File: config.mk
export PLATFORM = ihp-sg13g2
export DESIGN_NAME = regfile_wr_arbiter
export DESIGN_NICKNAME = d
export VERILOG_FILES = /design/src/rtl/regfile_wr_arbiter_pkg.sv /design/src/rtl/regfile_wr_arbiter_rr_picker.sv /design/src/rtl/regfile_wr_arbiter.sv
export SDC_FILE = /design/constraint.sdc
export NUM_CORES = 1
export LEC_CHECK = 0
export BUFFER_PORTS_ARGS = -buffer_cell sg13g2_buf_2
export CORE_ASPECT_RATIO = 0.6
export CORE_MARGIN = 35
export CORE_UTILIZATION = 25
export CTS_BUF_LIST = sg13g2_buf_2
export CTS_CLUSTER_DIAMETER = 150
export CTS_CLUSTER_SIZE = 6
export DETAILED_ROUTE_END_ITERATION = 7
export PLACE_DENSITY = 0.5
export SKIP_LAST_GASP = 1
export SLEW_MARGIN = 20
export SYNTH_ARGS = -nofsm -noshare
export SYNTH_HDL_FRONTEND = slang
export SYNTH_SLANG_ARGS = --single-unit
File: constraint.sdc
create_clock -name clk -period 1.3 [get_ports clk]
set_input_delay 0.065 -clock clk [delete_from_list [all_inputs] [get_ports clk]]
set_output_delay 0.065 -clock clk [all_outputs]
set_load 0.01 [all_outputs]
File: src/rtl/regfile_wr_arbiter_pkg.sv
// rtl/regfile_wr_arbiter_pkg.sv - requester indices, default sizes and write-command type
package regfile_wr_arbiter_pkg;
  localparam int NREQ_DEFAULT = 3;
  localparam int DW_DEFAULT   = 8;
  localparam int AW_DEFAULT   = 2;

  localparam int REQ_ALU = 0;
  localparam int REQ_MEM = 1;
  localparam int REQ_IMM = 2;

  typedef struct packed {
    logic                  we;
    logic [AW_DEFAULT-1:0] addr;
    logic [DW_DEFAULT-1:0] data;
  } rf_wr_cmd_t;
endpackage

File: src/rtl/regfile_wr_arbiter_rr_picker.sv
// rtl/regfile_wr_arbiter_rr_picker.sv - combinational one-hot grant selection
// REGFILE_ARB_RR_EN selects round-robin from last+1; otherwise the lowest index wins.
module rr_picker
  import regfile_wr_arbiter_pkg::*;
#(
  parameter int NREQ = NREQ_DEFAULT
) (
  input  logic [NREQ-1:0] valid,
  input  logic [1:0]      last,
  output logic [NREQ-1:0] grant
);

`ifdef REGFILE_ARB_RR_EN
  // Step k visits requester (last+1+k) mod NREQ; the first valid one found wins.
  always_comb begin
    logic found;
    grant = '0;
    found = 1'b0;
    for (int k = 0; k < NREQ; k++) begin
      for (int i = 0; i < NREQ; i++) begin
        if (!found && valid[i] && (i == (int'(last) + 1 + k) % NREQ)) begin
          grant[i] = 1'b1;
          found    = 1'b1;
        end
      end
    end
  end
`else
  logic unused_last;
  assign unused_last = ^last;

  always_comb begin
    logic found;
    grant = '0;
    found = 1'b0;
    for (int i = 0; i < NREQ; i++) begin
      if (!found && valid[i]) begin
        grant[i] = 1'b1;
        found    = 1'b1;
      end
    end
  end
`endif

endmodule

File: src/rtl/regfile_wr_arbiter.sv
// rtl/regfile_wr_arbiter.sv - arbitrates writeback sources onto the register file write port
// Arbitration mode is chosen by REGFILE_ARB_RR_EN (round-robin when defined, fixed priority otherwise).
module regfile_wr_arbiter
  import regfile_wr_arbiter_pkg::*;
#(
  parameter int NREQ = NREQ_DEFAULT,
  parameter int DW   = DW_DEFAULT,
  parameter int AW   = AW_DEFAULT
) (
  input  logic              clk,
  input  logic              reset,
  input  logic              stall,
  input  logic [NREQ-1:0]   req_valid,
  input  logic [NREQ*AW-1:0] req_addr,
  input  logic [NREQ*DW-1:0] req_data,
  output logic [NREQ-1:0]   req_ready,
  output logic              rf_regwrite,
  output logic [AW-1:0]     rf_writereg,
  output logic [DW-1:0]     rf_data,
  output logic [1:0]        grant_id,
  output logic [15:0]       wr_count
);

  logic [1:0]      last;
  logic [NREQ-1:0] grant;
  logic [1:0]      sel_id;
  rf_wr_cmd_t      cmd;

  rr_picker #(.NREQ(NREQ)) u_picker (
    .valid (req_valid),
    .last  (last),
    .grant (grant)
  );

  // The picker only grants valid requesters, so a ready bit is already a transfer.
  assign req_ready = (stall || reset) ? '0 : grant;

  always_comb begin
    cmd    = '0;
    sel_id = '0;
    for (int i = 0; i < NREQ; i++) begin
      if (req_ready[i]) begin
        cmd.we   = 1'b1;
        cmd.addr = req_addr[i*AW +: AW];
        cmd.data = req_data[i*DW +: DW];
        sel_id   = 2'(i);
      end
    end
  end

  // Rising-edge update keeps the command stable across the register file's falling-edge write.
  always_ff @(posedge clk or posedge reset) begin
    if (reset) begin
      rf_regwrite <= 1'b0;
      rf_writereg <= '0;
      rf_data     <= '0;
      grant_id    <= 2'(REQ_ALU);
      wr_count    <= '0;
      last        <= 2'(NREQ - 1);
    end else begin
      rf_regwrite <= cmd.we;
      if (cmd.we) begin
        rf_writereg <= cmd.addr;
        rf_data     <= cmd.data;
        grant_id    <= sel_id;
        last        <= sel_id;
        wr_count    <= wr_count + 16'd1;
      end
    end
  end

endmodule
Word-level counts from Yosys, hierarchy flattened
Cells that the tools add are included.
{"block": "totals", "register_bits": 29, "mem_bits_ro": 0, "output_inout_bits": 32, "ram_bits": 0, "latch_bits": 0, "elab_cells": 21, "mem_count": 0}
{"block": "op_classes", "mul": 0, "n_bitwise": 0, "n_div": 0, "muxes": 10, "reduce_logical": 5, "shift": 0, "add_sub_neg": 1, "magnitude_cmp": 0, "eq_ne": 0}
{"cell": "2-to-1 mux 11 bit", "count": 3}
{"cell": "adder 16 x 1 -> 16 bit, second input constant", "count": 1}
{"cell": "2-to-1 mux 1 bit", "count": 5}
{"cell": "2-to-1 mux 3 bit", "count": 1}
{"cell": "logical AND 1 bit", "count": 2}
{"cell": "logical NOT 1 bit", "count": 2}
{"cell": "2-to-1 mux 2 bit", "count": 1}
{"cell": "logical OR 1 bit", "count": 1}

Logic depth before layout (Yosys ltp)
Gate-level depths: netlist of run 1.
{"block": "logic_depth", "word_depth": 11, "ltp_mapped": 6}

By module
From an unflattened synthesis of run 1, not the netlist that was laid out.
{"block": "hier_totals", "hier_cells": 147, "hier_area_um2": 2662.9}
{"mod": "regfile_wr_arbiter", "n_inst": 1, "cells_each": 143, "area_per_inst_um2": 2619.4}
{"mod": "rr_picker", "n_inst": 1, "cells_each": 4, "area_per_inst_um2": 43.5}

Least setup slack after synthesis of run 1
Ideal clock, no wire load.
{"block": "synth_path", "path_type": "reg2reg", "startpoint": "reg wr_count[4]", "endpoint": "reg wr_count[13]", "setup_time_ns": 0.123, "required_ns": 1.177, "period_less_slack_ns": 0.996, "arrival_time_ns": 0.873, "slack_ns": 0.304, "path_stages_with_launch": 6, "path_cell_list": "dfrbpq_1 > and3_2 > and4_1 > buf_8 > nand4_1 > xnor2_1"}
{"block": "synth_via", "elab_chain_cells": 1}
{"element": "start, declared", "line": "regfile_wr_arbiter.sv:21", "source": "output logic [15:0] wr_count"}
{"element": "start signal, assigned", "line": "regfile_wr_arbiter.sv:67", "source": "wr_count <= wr_count + 16'd1;"}
{"element": "adder 16 x 1 -> 16 bit", "line": "regfile_wr_arbiter.sv:67"}
Every way passes these cells.
A chain may end at the register's enable or synchronous reset.

Worst setup path after layout of run 1
{"block": "layout_path", "startpoint": "reg wr_count[0]", "endpoint": "reg wr_count[5]"}
Same word-level chain as after synthesis.

==> impl_metrics.yaml, run 1 <==
yosys:
  yosysUniqueCellTypes: 25
  netlist_top_cells_area: "dfrbpq_1 (54%), a21oi_1 (10%), xnor2_1 (7.2%)"
  syn_nets: 187
  synth_area_mm2: 0.00262
  syn_area_per_cell_um2: 17.4
  ys_seq_elements: 29
  postSynthCellCount: 151
  synth_area_leader_cell: "dfrbpq_1"
  yosys_warnings: 1
  synth_top_area_share_pct: 54.2
  ys_seq_area_share_pct: 54.2
sta:
  relSlewSlack_pct: 87.5
  final.setup.tns_ns: 0
  period_needed_ns: 1.12
  period_share_pct: 85.8
  drv_fanout: 0
  final.hold.worst_slack_ns: 0.0203
  worst_pin_slew_ns: 0.313
  hold_viol_final: 0
  fin_skew_ns: 0.00392
  timing.fmax_mhz: 897
  rsz0062_at_grt: "no"
  drv_slew: 0
  finalSetupViolations: 0
floorplanning:
  design.core.area_mm2: 0.00998
  die_h_um: 149
  well_tap_count: 0
  die_w_um: 202
  io_pins: 68
  rows: 20
  initial_utilization_pct: 26.3
  dieArea_mm2: 0.0302
drt:
  drc: 0
  wirelength_um: 7760
  vias_per_cell: 5.52
  final_antenna_net_count: 0
  wl_per_cell_um: 33.1
  firstDrtPassIters: 4
  vias: 1292
  drtIter0Drc: 53
clock_network:
  cts_setup_buffers: 0
  htreeDepth: 3
  clock-sinks: 29
  cts_resized: 0
  cts_buffer_depth: 2
  cts_tree: "built"
  cts.clk_slew.worst_paths_ns: 0.05
  cts_buffers: 9
  insertion_delay_ns: 0.24
  root_buffer: "buf_2"
  hold_buffers: 0
grt:
  grt_pass1_vias: 1504
  grt_usage_pct: 3.47
  grt_max_degree: 9
  grt_pass1_wl_um: 11000
  grt_overflow_total: 0
  antenna_found_initial: 0
pwr:
  irDropWorstVdd_mv: 11.0
  totalPowerFinal_w: 0.00217
  leakage_nw: 424
  power.density_mw_per_mm2: 653
placed_design:
  io_buffers: 67
  postPlaceCellArea_mm2: 0.00322
  dp_cells: 222
  gp_congestion: 0.524
  dpl.hpwl_um: 6520
setup_path:
  regToRegStartpoint: "wr_count[0]"
  worst_setup_path_end_kind: "register"
  required_ns: 1.43
  crit_type: "reg2reg"
  cp_max_fo: 8
  arrival_ns: 1.25
  cp-start-kind: "register"
  cp-startpoint: "wr_count[0]"
layout:
  antennaDiodeCount: 0
  layout-drive-gt1-share_pct: 34.6
  layout_commonest_cell: "buf_2"
  finish.instance_area_mm2: 0.00332
  fill_cells: 699
  layout.nets: 269
  synthToLayoutAreaGrowth_pct: 26.6
  stdcell_count: 234
  multi_input_area_mm2: 0.00101
  layout_common_cells: "buf_2 (78), a21oi_1 (30), dfrbpq_1 (29), inv_1 (16), nand2_1 (14)"
  regArea_mm2: 0.00142
worst_hold_path:
  hold_class: "in2reg"
  hp-start: "req_data[23]"
run:
  cap_violations: 0
outcome:
  outcome: "finished clean"
## final cells by class
type	instances	area share (%)
Multi-Input combinational cell	98	30.4
Sequential cell	29	42.8
Clock inverter	3	0.492
Clock buffer	9	2.46
Inverter	14	2.35
Timing Repair Buffer	81	21.5
## cell families after synthesis
group	count (synthesis)	synth area share (%)
compound gates	43	15.8
simple gates	39	13.8
flops	29	54.2
buf+inv	24	7.33
xor+xnor	16	8.85
## cells in the mapped netlist, drive strengths merged
| library cell | instances |
|---|---|
| a21o | 2 |
| a21oi | 30 |
| a22oi | 10 |
| and2 | 3 |
| and3 | 4 |
| and4 | 1 |
| buf | 10 |
| dfrbpq | 29 |
| inv | 14 |
| nand2 | 14 |
| nand2b | 1 |
| nand3 | 4 |
| nand4 | 5 |
| nor2 | 1 |
| nor3 | 4 |
| o21ai | 1 |
| or2 | 2 |
| xnor2 | 13 |
| xor2 | 3 |
## sequential cells by signal (all words and copies together), names as in the netlist
register and count:
rf_data 8, wr_count 16, grant_id 2, rf_regwrite 1, rf_writereg 2
## through the flow
stage	utilization, %	setup slack [ns]
6_report	33.3	0.185
5_1_grt	33.3	0.0620
4_1_cts	33.3	0.152
3_5_place_dp	32.3	0.159
3_3_place_gp	32.3	0.220
2_1_floorplan	-	0.304
## worst max-delay path: stages, from the launching register on
cell      delay [ns]
dfrbpq_1        0.25
nand4_1         0.14
nor3_2          0.14
buf_1           0.19
buf_1           0.13
nand2_1         0.07
xnor2_1         0.09
## where the power goes
| group | internal [W] | switching [W] |
|---|---|---|
| Sequential | 0.00138 | 0.0000852 |
| Combinational | 0.000171 | 0.000173 |
| Clock | 0.000142 | 0.000211 |
## per-layer routing
metal | routed length (um) | global-route usage (%) | share of wire (%) | vias to the layer above
Metal1 | - | - | - | 701
Metal4 | 7 | 0 | 0.090 | 0
Metal3 | 3830 | 6.30 | 49 | 2
Metal2 | 3920 | 7.74 | 51 | 589
Metal5 | 0 | 0 | 0 | -
## final timing paths
check	endpoint	slack, ns	depth (start not counted)
hold reg to reg	wr_count[15]	0.28	1
setup / recovery	wr_count[5]	0.18	6
min in group asynchronous	wr_count[11]	0.29	3
hold / removal	rf_data[7]	0.02	3
max in group asynchronous	rf_data[1]	0.92	3
setup reg to reg	wr_count[5]	0.18	6
No activity file was read; power rests on OpenSTA's default activity.
==> inputs of run 2 (changes only) <==
--- a/config.mk
+++ b/config.mk
@@ -13,6 +13,7 @@
 export CTS_CLUSTER_DIAMETER = 150
 export CTS_CLUSTER_SIZE = 6
 export DETAILED_ROUTE_END_ITERATION = 7
+export MAX_ROUTING_LAYER = Metal4
 export PLACE_DENSITY = 0.5
 export SKIP_LAST_GASP = 1
 export SLEW_MARGIN = 20
==> run 2 against run 1 <==
  * First-iteration DRC count shrank 23%
  * Non-clock buffer count is the same
  * Critical path depth unchanged
  * Total power hardly changed
  * Global-route usage rose by 1.4 points
  * Flip-flop and latch count unchanged
  * Clock power about the same
==> impl_metrics.yaml, run 2 (synthesized netlist as in run 1, its figures left out) <==
grt:
  grt_usage_pct: 4.83
  antenna_found_initial: 0
  grt_pass1_vias: 1517
  grt_max_degree: 9
  grt_pass1_wl_um: 11000
  grt_overflow_total: 0
clock_network:
  root_buffer: "buf_2"
  clock-sinks: 29
  cts.clk_slew.worst_paths_ns: 0.05
  cts_buffers: 9
  cts_resized: 0
  cts_setup_buffers: 0
  insertion_delay_ns: 0.24
  cts_tree: "built"
  htreeDepth: 3
  cts_buffer_depth: 2
  hold_buffers: 0
setup_path:
  crit_type: "reg2reg"
  required_ns: 1.43
  cp_max_fo: 8
  cp-start-kind: "register"
  worst_setup_path_end_kind: "register"
  arrival_ns: 1.25
floorplanning:
  initial_utilization_pct: 26.3
  rows: 20
  io_pins: 68
  die_w_um: 202
  die_h_um: 149
  dieArea_mm2: 0.0302
  well_tap_count: 0
  design.core.area_mm2: 0.00998
placed_design:
  dp_cells: 222
  gp_congestion: 0.650
  place_ws_ns: 0.159
  io_buffers: 67
  dpl.hpwl_um: 6520
sta:
  finalSetupViolations: 0
  drv_slew: 0
  hold_viol_final: 0
  final.setup.tns_ns: 0
  period_needed_ns: 1.12
  period_share_pct: 86.4
  fin_ws_ns: 0.177
  timing.fmax_mhz: 890
  drv_fanout: 0
  worst_pin_slew_ns: 0.311
  rsz0062_at_grt: "no"
  relSlewSlack_pct: 87.6
  fin_skew_ns: 0.00347
drt:
  firstDrtPassIters: 4
  drc: 0
  drtIter0Drc: 41
  vias_per_cell: 5.51
  wirelength_um: 7720
  vias: 1290
  wl_per_cell_um: 33.0
  final_antenna_net_count: 0
layout:
  top_register: "wr_count"
  synthToLayoutAreaGrowth_pct: 26.6
  layout_common_cells: "buf_2 (78), a21oi_1 (30), dfrbpq_1 (29), inv_1 (16), nand2_1 (14)"
  multi_input_area_mm2: 0.00101
  largest_reg_flops: 16
  layout.nets: 269
  fill_cells: 699
  stdcell_count: 234
  layout-drive-gt1-share_pct: 34.6
  top_regs: "wr_count x16, rf_data x8"
  layout_commonest_cell: "buf_2"
  regArea_mm2: 0.00142
  antennaDiodeCount: 0
pwr:
  totalPowerFinal_w: 0.00217
  power.density_mw_per_mm2: 652
  leakage_nw: 424
  irDropWorstVdd_mv: 10.9
outcome:
  outcome: "finished clean"
worst_hold_path:
  hold_class: "in2reg"
run:
  cap_violations: 0
## run 2: cell counts in the layout (fill, tap and decap cells not counted)
Identical to the previous run, type by type.
## run 2: worst max-delay path, stage by stage, from the launching register on
cell	delay [ns]
dfrbpq_1	0.25
nand4_1	0.14
nor3_2	0.14
buf_1	0.20
buf_1	0.13
nand2_1	0.07
xnor2_1	0.09
## run 2: power breakdown
| group | total, W | switching [W] | internal (W) |
|---|---|---|---|
| clock network | 0.000354 | 0.000211 | 0.000142 |
| registers | 0.00147 | 0.0000852 | 0.00138 |
| logic | 0.000343 | 0.000172 | 0.000171 |
## run 2: cell type report
class                      instances  area share [%]
inverter                          14            2.35
sequential                        29            42.8
clock inverter                     3           0.492
multi-input combinational         98            30.4
timing repair buffer              81            21.5
clock buffer                       9            2.46
## run 2: path summary, 6_finish.rpt
kind	startpoint	endpoint	slack, ns	cells past startpoint
worst max-delay path	wr_count[0]	wr_count[5]	0.18	6
worst min-delay path	req_addr[4]	rf_writereg[0]	0.02	3
worst max register to register	wr_count[0]	wr_count[5]	0.18	6
worst min register to register	wr_count[15]	wr_count[15]	0.28	1
max in group asynchronous	reset	rf_data[2]	0.93	3
min in group asynchronous	reset	wr_count[11]	0.29	3
## run 2: stage by stage
step           utilization [%]  instance area, um^2  hold WS [ns]
3_3_place_gp              32.3                 3220         0.268
3_5_place_dp              32.3                 3220         0.273
4_1_cts                   33.3                 3320        0.0115
2_1_floorplan                -                 2620         0.200
5_1_grt                   33.3                 3320       0.00908
6_report                  33.3                 3320        0.0193
## run 2: metal layers
layer	up-vias	share of wire (%)	wire length [um]	global-route usage [%]
Metal5	-	0	0	-
Metal4	0	0	0	0
Metal3	0	49	3770	6.30
Metal2	590	51	3950	7.72
Metal1	700	-	-	-
==> inputs of run 3 (changes only) <==
--- a/config.mk
+++ b/config.mk
@@ -9,7 +9,7 @@
 export CORE_ASPECT_RATIO = 0.6
 export CORE_MARGIN = 35
 export CORE_UTILIZATION = 25
-export CTS_BUF_LIST = sg13g2_buf_2
+export CTS_BUF_LIST = sg13g2_buf_8 sg13g2_buf_16
 export CTS_CLUSTER_DIAMETER = 150
 export CTS_CLUSTER_SIZE = 6
 export DETAILED_ROUTE_END_ITERATION = 7
==> run 3 against run 2 <==
  * Register-to-register slack about the same
  * Worst hold slack better by 0.080 ns
  * Clock power up 120%
  * Non-clock buffer count unchanged
  * Final area up 3.9%
  * Cell count unchanged
  * Count of clock-buffer cells in the layout unchanged
  * Routed wire length about the same
  * Die area unchanged
  * Clock skew down 0.0020 ns
  * Sequential share of layout area down 1.6 points
  * Critical path type unchanged
  * Critical endpoint unchanged
==> impl_metrics.yaml, run 3 (synthesized netlist as in run 1, its figures left out) <==
sta:
  rsz0062_at_grt: "no"
  worst_pin_slew_ns: 0.310
  finalSetupViolations: 0
  relSlewSlack_pct: 87.7
  final.setup.tns_ns: 0
  drv_slew: 0
  fin_ws_ns: 0.191
  period_share_pct: 85.3
  fin_skew_ns: 0.00150
  period_needed_ns: 1.11
  timing.fmax_mhz: 902
  hold_viol_final: 0
  drv_fanout: 0
setup_path:
  cp-start-kind: "register"
  required_ns: 1.35
  cp_max_fo: 8
  arrival_ns: 1.16
  worst_setup_path_end_kind: "register"
  crit_type: "reg2reg"
clock_network:
  insertion_delay_ns: 0.17
  cts.clk_slew.worst_paths_ns: 0.02
  cts_setup_buffers: 0
  cts_buffer_depth: 2
  cts_resized: 0
  htreeDepth: 3
  cts_buffers: 9
  clock-sinks: 29
  cts_tree: "built"
  root_buffer: "buf_8"
  hold_buffers: 0
pwr:
  p_int_w: 0.00208
  combPwrFrac_pct: 13.3
  irDropWorstVdd_mv: 14.2
  power.density_mw_per_mm2: 754
  swShare_pct: 20.2
  p_sw_w: 0.000524
  seqPwrFrac_pct: 56.8
  power_frac_clock_pct: 29.9
  leakage_nw: 420
layout:
  stdcell_count: 234
  layout_commonest_cell: "buf_2"
  largest_reg_flops: 16
  layout.nets: 269
  top_regs: "wr_count x16, rf_data x8"
  synthToLayoutAreaGrowth_pct: 31.5
  antennaDiodeCount: 0
  top_register: "wr_count"
  fill_cells: 690
  layout-drive-gt1-share_pct: 34.6
  layout_common_cells: "buf_2 (69), a21oi_1 (30), dfrbpq_1 (29), inv_1 (16), nand2_1 (14)"
drt:
  vias: 1288
  drc: 0
  wirelength_um: 7730
  final_antenna_net_count: 0
  vias_per_cell: 5.50
  drtIter0Drc: 31
  wl_metal2_um: 3950
  route.metal3.wl_um: 3770
  routed-wl-metal4_um: 10
  wl_per_cell_um: 33.0
  firstDrtPassIters: 4
floorplanning:
  die_w_um: 202
  dieArea_mm2: 0.0302
  die_h_um: 149
  initial_utilization_pct: 26.3
  io_pins: 68
  design.core.area_mm2: 0.00998
  rows: 20
  well_tap_count: 0
placed_design:
  place_ws_ns: 0.159
  dp_cells: 222
  dpl.hpwl_um: 6520
  io_buffers: 67
  gp_congestion: 0.650
outcome:
  outcome: "finished clean"
grt:
  grt_pass1_vias: 1513
  grt_usage_pct: 4.84
  grt_max_degree: 9
  antenna_found_initial: 0
  grt_pass1_wl_um: 11100
  grt_overflow_total: 0
worst_hold_path:
  hold_class: "in2reg"
run:
  cap_violations: 0
run 3: cell type report:
class | count | area, um^2 | share of cell area (%)
Multi-Input combinational cell | 98 | 1010 | 29.3
Sequential cell | 29 | 1420 | 41.2
Clock inverter | 3 | 16.3 | 0.473
Clock buffer | 9 | 212 | 6.15
Timing Repair Buffer | 81 | 713 | 20.7
Inverter | 14 | 78.0 | 2.26
run 3: path summary, 6_finish.rpt:
| path | startpoint | slack (ns) | to | depth (start not counted) |
|---|---|---|---|---|
| setup / recovery | wr_count[0] | 0.19 | wr_count[5] | 6 |
| hold / removal | req_addr[4] | 0.1 | rf_writereg[0] | 3 |
| setup reg to reg | wr_count[0] | 0.19 | wr_count[5] | 6 |
| hold reg to reg | wr_count[15] | 0.27 | wr_count[15] | 1 |
| max in group asynchronous | reset | 0.85 | rf_data[4] | 3 |
| min in group asynchronous | reset | 0.37 | wr_count[11] | 3 |
run 3: power by group through the flow:
stage	Sequential [W]	Combinational, W	Clock (W)
6_report	0.00148	0.000345	0.000779
5_1_grt	0.00149	0.000393	0.000824
4_1_cts	0.00148	0.000365	0.000793
3_5_place_dp	0.00149	0.000364	0
3_3_place_gp	0.00148	0.000368	0
2_1_floorplan	0.00150	0.000127	0
run 3: routing by layer:
layer	vias to the layer above	share of wire (%)	global-route usage, %
Metal1	705	-	-
Metal2	581	51	7.61
Metal3	2	49	6.42
Metal4	0	0.13	0
Metal5	-	0	-
run 3: stage by stage:
stage / hold slack, ns / utilization, % / total power [W] / cell area [um^2]
5_1_grt: 0.109 / 34.6 / 0.00271 / 3450
4_1_cts: 0.0929 / 34.6 / 0.00264 / 3450
6_report: 0.0996 / 34.6 / 0.00260 / 3450
3_5_place_dp: 0.273 / 32.3 / 0.00185 / 3220
2_1_floorplan: 0.200 / - / 0.00163 / 2620
3_3_place_gp: 0.268 / 32.3 / 0.00185 / 3220
run 3: critical path, cell delays in order, from the launching register on:
cell and delay [ns]:
dfrbpq_1 0.23, nand4_1 0.14, nor3_2 0.14, buf_1 0.19, buf_1 0.12, nand2_1 0.07, xnor2_1 0.09
